File: src/rtl/perlane_tx_gearbox.sv
// Per-lane TX gearbox: packs 4x(2-bit header + 64-bit block) beats into a
// shift buffer and drains it as a continuous stream of 64-bit SerDes words.
module perlane_tx_gearbox #(
   parameter int unsigned BUF_W = 640,
   parameter int unsigned OUT_W = 64
) (
   input  logic             clk,
   input  logic             reset_n,
   input  logic             in_enable,
   input  logic [255:0]     in_txdata,
   input  logic [7:0]       in_synchdr,
   input  logic             in_txdata_valid,
   output logic             out_idle,
   output logic [OUT_W-1:0] out_serdes_data,
   output logic             out_serdes_valid,
   output logic             out_overflow
);

   localparam int unsigned HDR_W    = 2;
   localparam int unsigned BLK_W    = 64;
   localparam int unsigned NBLK     = 4;
   localparam int unsigned SEG_W    = HDR_W + BLK_W;
   localparam int unsigned BEAT_W   = NBLK * SEG_W;
   localparam int unsigned FILL_W   = $clog2(BUF_W + 1);
   localparam int unsigned IDLE_MAX = BUF_W - 2 * BEAT_W;

   logic [BUF_W-1:0]  buf_q, buf_d;
   logic [FILL_W-1:0] fill_q, fill_d;
   logic [OUT_W-1:0]  data_q, data_d;
   logic              valid_q, valid_d;
   logic              idle_q, idle_d;
   logic              ovf_q, ovf_d;

   logic [BEAT_W-1:0] beat_packed;
   logic              pop;
   logic              push;
   logic [FILL_W-1:0] fill_base;
   logic [BUF_W-1:0]  buf_base;
   logic [BUF_W-1:0]  buf_ins;

   // Transmit order per block: header bit 0, header bit 1, then data LSB first.
   always_comb begin
      beat_packed = '0;
      for (int k = 0; k < int'(NBLK); k++) begin
         beat_packed[k*SEG_W +: HDR_W]         = in_synchdr[k*HDR_W +: HDR_W];
         beat_packed[k*SEG_W + HDR_W +: BLK_W] = in_txdata[k*BLK_W +: BLK_W];
      end
   end

   assign pop       = (fill_q >= FILL_W'(OUT_W));
   assign fill_base = pop ? (fill_q - FILL_W'(OUT_W)) : fill_q;
   assign buf_base  = pop ? (buf_q >> OUT_W) : buf_q;
   assign push      = in_txdata_valid &&
                      (((FILL_W+1)'(fill_base) + (FILL_W+1)'(BEAT_W)) <= (FILL_W+1)'(BUF_W));
   // Bits above the fill are always zero, so OR-ing the new beat in is safe.
   assign buf_ins   = BUF_W'(beat_packed) << fill_base;

   always_comb begin
      buf_d   = buf_q;
      fill_d  = fill_q;
      data_d  = data_q;
      valid_d = 1'b0;
      idle_d  = 1'b0;
      ovf_d   = ovf_q;
      if (in_enable) begin
         valid_d = pop;
         if (pop) begin
            data_d = buf_q[OUT_W-1:0];
         end
         buf_d  = push ? (buf_base | buf_ins) : buf_base;
         fill_d = push ? (fill_base + FILL_W'(BEAT_W)) : fill_base;
         if (in_txdata_valid && !push) begin
            ovf_d = 1'b1;
         end
         idle_d = (fill_d <= FILL_W'(IDLE_MAX));
      end else begin
         buf_d  = '0;
         fill_d = '0;
      end
   end

   always_ff @(posedge clk or negedge reset_n) begin
      if (!reset_n) begin
         buf_q   <= '0;
         fill_q  <= '0;
         data_q  <= '0;
         valid_q <= 1'b0;
         idle_q  <= 1'b0;
         ovf_q   <= 1'b0;
      end else begin
         buf_q   <= buf_d;
         fill_q  <= fill_d;
         data_q  <= data_d;
         valid_q <= valid_d;
         idle_q  <= idle_d;
         ovf_q   <= ovf_d;
      end
   end

   assign out_idle         = idle_q;
   assign out_serdes_data  = data_q;
   assign out_serdes_valid = valid_q;
   assign out_overflow     = ovf_q;

`ifdef PCS_SIM
   a_fill_max : assert property (@(posedge clk) disable iff (!reset_n)
      fill_q <= FILL_W'(BUF_W));
   a_fill_byte : assert property (@(posedge clk) disable iff (!reset_n)
      fill_q[2:0] == 3'd0);
   a_valid_src : assert property (@(posedge clk) disable iff (!reset_n)
      valid_q |-> ($past(fill_q) >= FILL_W'(OUT_W)));
`endif

endmodule

File: config.mk
export PLATFORM = ihp-sg13g2
export DESIGN_NAME = perlane_tx_gearbox
export DESIGN_NICKNAME = d
export VERILOG_FILES = /design/src/rtl/perlane_tx_gearbox.sv
export SDC_FILE = /design/constraint.sdc
export NUM_CORES = 2
export LEC_CHECK = 0
export BUFFER_PORTS_ARGS = -buffer_cell sg13g2_buf_4
export CORE_MARGIN = 22
export CORE_UTILIZATION = 40
export DETAILED_ROUTE_END_ITERATION = 6
export GPL_ROUTABILITY_DRIVEN = 0
export GPL_TIMING_DRIVEN = 0
export SYNTH_ARGS = -nofsm -noshare
export SYNTH_HDL_FRONTEND = slang
export SYNTH_SLANG_ARGS = --single-unit
File: constraint.sdc
create_clock -name clk -period 3.2 [get_ports clk]
set_input_delay 0.48 -clock clk [delete_from_list [all_inputs] [get_ports clk]]
set_output_delay 0.48 -clock clk [all_outputs]
set_load 0.1 [all_outputs]
# Word level (Yosys, flattened, before mapping)
# Cells that the tools add are included.
word_totals:
  out_inout_bits: 67
  reg_bits: 717
  inputBits: 268
op_classes:
  shift: 1
  n_addsub: 3
  n_mux: 8
  bitwise_logic: 1
  reduce_logical: 5
  order_cmp: 3
ops:
  columns: ["op", "count"]
  rows:
  - ["2-to-1 mux 640 bit", 3]
  - ["OR 640 bit", 1]
  - ["<< shifter 264 x 10 -> 640 bit", 1]
  - ["2-to-1 mux 10 bit", 3]
  - ["adder 10 x 9 -> 11 bit, second input constant", 1]
  - ["<= comparator 11 x 10 -> 1 bit, second input constant", 1]
  - ["adder 10 x 9 -> 10 bit, second input constant", 1]
  - ["greater-or-equal comparator 10 x 7 -> 1 bit, second input constant", 1]
  - ["<= comparator 10 x 7 -> 1 bit, second input constant", 1]
  - ["subtractor 10 x 7 -> 10 bit, second input constant", 1]
  - ["AND reduction 2 bit", 2]
  - ["logical AND 1 bit", 2]
  - ["2-to-1 mux 1 bit", 2]
  - ["zero test 1 bit", 1]

# Logic depth before layout (Yosys ltp)
logic_depth:
  word_depth: 8
  depth_mapped: 14

# Least setup slack after synthesis
# No wires, ideal clock.
synth_path:
  path_kind: "input to register"
  from: "input port in_txdata_valid"
  to: "register buf_q[217]"
  n_path_buf: 7
  arrival_ps: 1478
  slack_ps: 1604
  setup_ps: 118
  stages: 13
  path_cell_list: "buf_2 > nor2b_1 > buf_4 > and2_1 > buf_8 > nand2_1 > buf_4 > nor2_1 > buf_4 > buf_8 > buf_16 > a22oi_1 > nand2_1"
synth_via:
  elab_chain_len: 3
synth_rtl:
  columns: ["element", "line_no", "text"]
  rows:
  - ["from (decl)", "12", "input logic in_txdata_valid,"]
  - ["logical AND 1 bit", "53", "assign push = in_txdata_valid &&"]
  - ["2-to-1 mux 640 bit", "70", "buf_d = push ? (buf_base | buf_ins) : buf_base;"]
  - ["2-to-1 mux 640 bit", "65", "if (in_enable) begin"]
  - ["via buf_d[217]", "27", "logic [BUF_W-1:0] buf_q, buf_d;"]
  - ["to (signal assigned)", "91", "buf_q <= buf_d;"]
  - ["to (decl)", "27", null]
# The timed path passes the listed nets, and every way through them passes these cells.
# A chain may end at the register's enable or synchronous reset.

# Worst setup path after layout
layout_path:
  from: "register fill_q[7]"
  to: "register buf_q[382]"
layout_via:
  elab_chain_len: 7
  elab_cells_between_ends: 11
  cone_classes: "add/sub: 2; order compare: 2; shift: 1; mux: 4; bitwise: 1; reduce/logical: 1"
layout_rtl:
  columns: ["element", "line_no", "text"]
  rows:
  - ["from (decl)", "28", "logic [FILL_W-1:0] fill_q, fill_d;"]
  - ["from (signal assigned)", "92", "fill_q <= fill_d;"]
  - ["subtractor 10 x 7 -> 10 bit / greater-or-equal comparator 10 x 7 -> 1 bit (equally long branches)", "51, 50", null]
  - ["2-to-1 mux 10 bit", "51", "assign fill_base = pop ? (fill_q - FILL_W'(OUT_W)) : fill_q;"]
  - ["adder 10 x 9 -> 11 bit", "54", "(((FILL_W+1)'(fill_base) + (FILL_W+1)'(BEAT_W)) <= (FILL_W+1)'(BUF_W));"]
  - ["<= comparator 11 x 10 -> 1 bit", "54", null]
  - ["logical AND 1 bit", "53", null]
  - ["2-to-1 mux 640 bit (*)", "70", null]
  - ["2-to-1 mux 640 bit (*)", "65", null]
  - ["via buf_d[382]", "27", null]
# Mark *: on every way through the listed nets, which the timed path passes. The rest lies on a longest branch.

==> results.py <==
metrics = {
    "global_routing": {
        "grt_pass1_wl_um": 630000,
        "antenna_found_initial": 6,
        "grt_usage_pct": 21.1,
        "grt.overflow.total": 0,
        "grt_max_degree": 17,
        "grt_pass1_vias": 54200,
    },
    "run_status": {
        "violations": "design-rule violations, max-fanout violations, negative setup slack",
        "outcome": "finished, violations left",
    },
    "sta": {
        "timing.final.ws_setup_ns": -0.226,
        "rsz0062_at_grt": "no",
        "maxSlewHeadroom_pct": 64.3,
        "hold_slack_ns": 0.190,
        "setup_viol": 37,
        "min_period_over_period_pct": 107,
        "hold_violations": 0,
        "tightest_slew_ns": 0.896,
        "drv_fanout": 2,
        "finClkSkew_ns": 0.204,
        "max_freq_mhz": 292,
        "fin_crit_ns": 3.43,
        "slew_violations": 0,
    },
    "synth": {
        "ys_seq_elements": 714,
        "synth_mux_area_share_pct": 26.6,
        "synth_compound_area_share_pct": 14.8,
        "synth.distinct_cells": 40,
        "yosysWarnings": 1,
        "syn_nets": 5651,
        "syn_area_sq_um": 98400,
        "synthXorXnorAreaFrac_pct": 0.0885,
        "yosysSeqAreaShare_pct": 35.5,
        "synthSimpleGateAreaFrac_pct": 11.2,
        "synth_comb_area_leader": "multiplexers",
        "avgSynthCellArea_sq_um": 18.3,
        "synthCells": 5383,
    },
    "clock_network": {
        "clkSinkCount": 714,
        "cts.clk_slew.worst_paths_ns": 0.03,
        "cts_buffer_depth": 3,
        "clk_latency_ns": 0.59,
        "cts.htree.levels": 4,
        "numCtsBuffers": 107,
        "root_buffer": "buf_16",
        "cts_tree": "done",
    },
    "setup_path": {
        "cp-start-kind": "flip-flop",
        "path_cells": "buf_8 -> buf_8 -> buf_1 -> nor4_2 -> buf_4 -> buf_1 -> buf_8 -> buf_1 -> buf_2 -> buf_1 -> nor2b_1 -> a221oi_1 -> a21oi_1",
        "crit_required_ns": 3.59,
        "crit_type": "reg2reg",
        "crit_top_cell": "buf_1",
        "cpMaxStageDelayCell": "buf_1",
        "cpPeakStageDelay_ns": 0.54,
        "critPathArrivalTime_ns": 3.82,
        "cp_max_fo": 8,
        "end_kind": "flip-flop",
    },
    "floorplanning": {
        "rows": 131,
        "dieArea_sq_um": 292000,
        "start_util_pct": 40.1,
        "die_w_um": 540,
        "die_y_um": 540,
        "io_pins": 335,
        "fp.coreArea_sq_um": 246000,
        "tapCellCount": 0,
    },
    "worst_hold_path": {
        "hold_path_class": "in2reg",
    },
    "routing": {
        "metal2_length_um": 156000,
        "via_count": 60500,
        "ant_nets": 0,
        "first_pass_iters": 7,
        "routed-wl-metal3_um": 205000,
        "drtIter0Drc": 11000,
        "drc_errors": 24,
        "wire_per_inst_um": 77.6,
        "drt_wl_total_um": 499000,
        "route.metal4.wl_um": 108000,
        "detail_route.vias_per_cell": 9.40,
    },
    "placement": {
        "dpl-instance-area_sq_um": 107000,
        "io_buffers": 309,
        "place_hpwl_um": 427000,
    },
    "pwr": {
        "ir_drop_mv": 7.07,
        "p_per_area_nw_per_um2": 304,
        "static-leakage-power_uw": 9.15,
    },
    "finish": {
        "syn2layout_area_growth_pct": 14.6,
        "final_common_cell": "mux2_1",
        "fin_area_sq_um": 113000,
        "mostFrequentLayoutCells": "928 x mux2_1, 769 x buf_1, 714 x dfrbpq_1",
        "nNetsFinal": 6693,
        "final_layout_size_suffix_gt1_share_pct": 17.5,
    },
    "flow_run": {
        "drv_cap": 0,
    },
}
## layout make-up
cell class / count / area [sq um]
diodes: 3 / 16.3
plain buffers: 810 / 11300
clock buffers: 113 / 5130
clock inverters: 2 / 18.1
fillers: 14100 / 133000
inverters: 48 / 269
multi-input cells: 3811 / 51900
flip-flops and latches: 714 / 35000
repair buffers: 933 / 9200
## report_power, final
group	switching, uW	internal [uW]	total (uW)
Sequential	387	13600	14000
Combinational	7820	4460	12300
Clock	2900	5150	8060
## kinds of logic (layout without fill, tap and decap cells)
kind of cell	Yosys count	count (layout)
other	0	3
AO/OA/AOI/OAI	1289	1289
buffers and inverters	858	1906
multiplexers	1182	1182
XOR/XNOR	6	6
flip-flops	714	714
AND/OR/NAND/NOR	1334	1334
## stage by stage
stage	util, %	worst slack, ns	setup TNS (ns)	cells	total power, uW
2_1_floorplan	-	1.60	0	5383	20400
5_1_grt	45.9	0.00435	0	6431	34400
4_1_cts	45.9	0.000911	0	6424	33400
6_report	45.9	-0.226	-2.38	6434	34300
3_3_place_gp	41.9	-2.69	-1531.87	5692	24900
3_5_place_dp	43.7	-0.523	-33.13	6299	25500
## critical path: cells and delay by family, from the launching register on
kind	cells	cell delay [ns]
buffers and inverters	9	2.35
AND/OR/NAND/NOR	2	0.35
AO/OA/AOI/OAI	2	0.22
flip-flops	1	0.18
## layer usage
layer	track usage, %	up-vias	part of all wire (%)
Metal1	-	22800	-
Metal2	37.3	28200	31
Metal3	33.1	7050	41
Metal4	12.8	2472	22
Metal5	2.61	-	6.1
## registers in the layout, summed over array words and instances (netlist names)
register and cells:
buf_q 640, fill_q 7, out_idle 1, out_overflow 1, out_serdes_data 64, out_serdes_valid 1
## synthesized netlist by cell type
cell,n,share of area (%)
a21o_1,46,0.59
a21oi_1,310,2.9
a21oi_2,4,0.059
a221oi_1,421,6.2
a22oi_1,222,2.4
and2_1,155,1.4
and3_1,14,0.18
and4_1,14,0.21
buf_1,195,1.4
buf_16,53,2.4
buf_2,276,2.5
buf_4,191,2.8
buf_8,94,2.3
dfrbpq_1,714,36
dlygate4sd2_1,1,0.015
inv_1,46,0.25
inv_2,1,0.0074
inv_4,1,0.011
mux2_1,928,17
mux2_2,19,0.39
mux4_1,235,9.1
nand2_1,318,2.3
nand2_2,3,0.033
nand2b_1,36,0.33
nand3_1,24,0.22
nand4_1,5,0.055
nor2_1,425,3.1
nor2_2,1,0.011
nor2b_1,230,2.1
nor2b_2,2,0.026
nor3_1,65,0.60
nor3_2,1,0.017
nor4_1,20,0.22
nor4_2,5,0.11
o21ai_1,286,2.6
or2_1,14,0.13
or3_1,1,0.013
or3_2,1,0.015
xnor2_1,5,0.074
xor2_1,1,0.015
## path summary, 6_finish.rpt
check                                      from      endpoint  slack, ns  depth (start not counted)
worst min-delay path            in_txdata_valid  out_overflow       0.19                          3
worst max register to register        fill_q[7]    buf_q[382]      -0.23                         13
worst min register to register       buf_q[345]    buf_q[281]       0.27                          2
max in group asynchronous               reset_n    buf_q[483]       1.39                          6
min in group asynchronous               reset_n     fill_q[8]       0.47                          2
worst max-delay path                  fill_q[7]    buf_q[382]      -0.23                         13
## repair_timing
action,in CTS,in global routing
pin swaps,5,5
hold buffers,0,0
endpoints found under the setup margin,191,209
setup buffers,10,7
gates resized for setup,8,30
No activity file was read; power rests on OpenSTA's default activity.
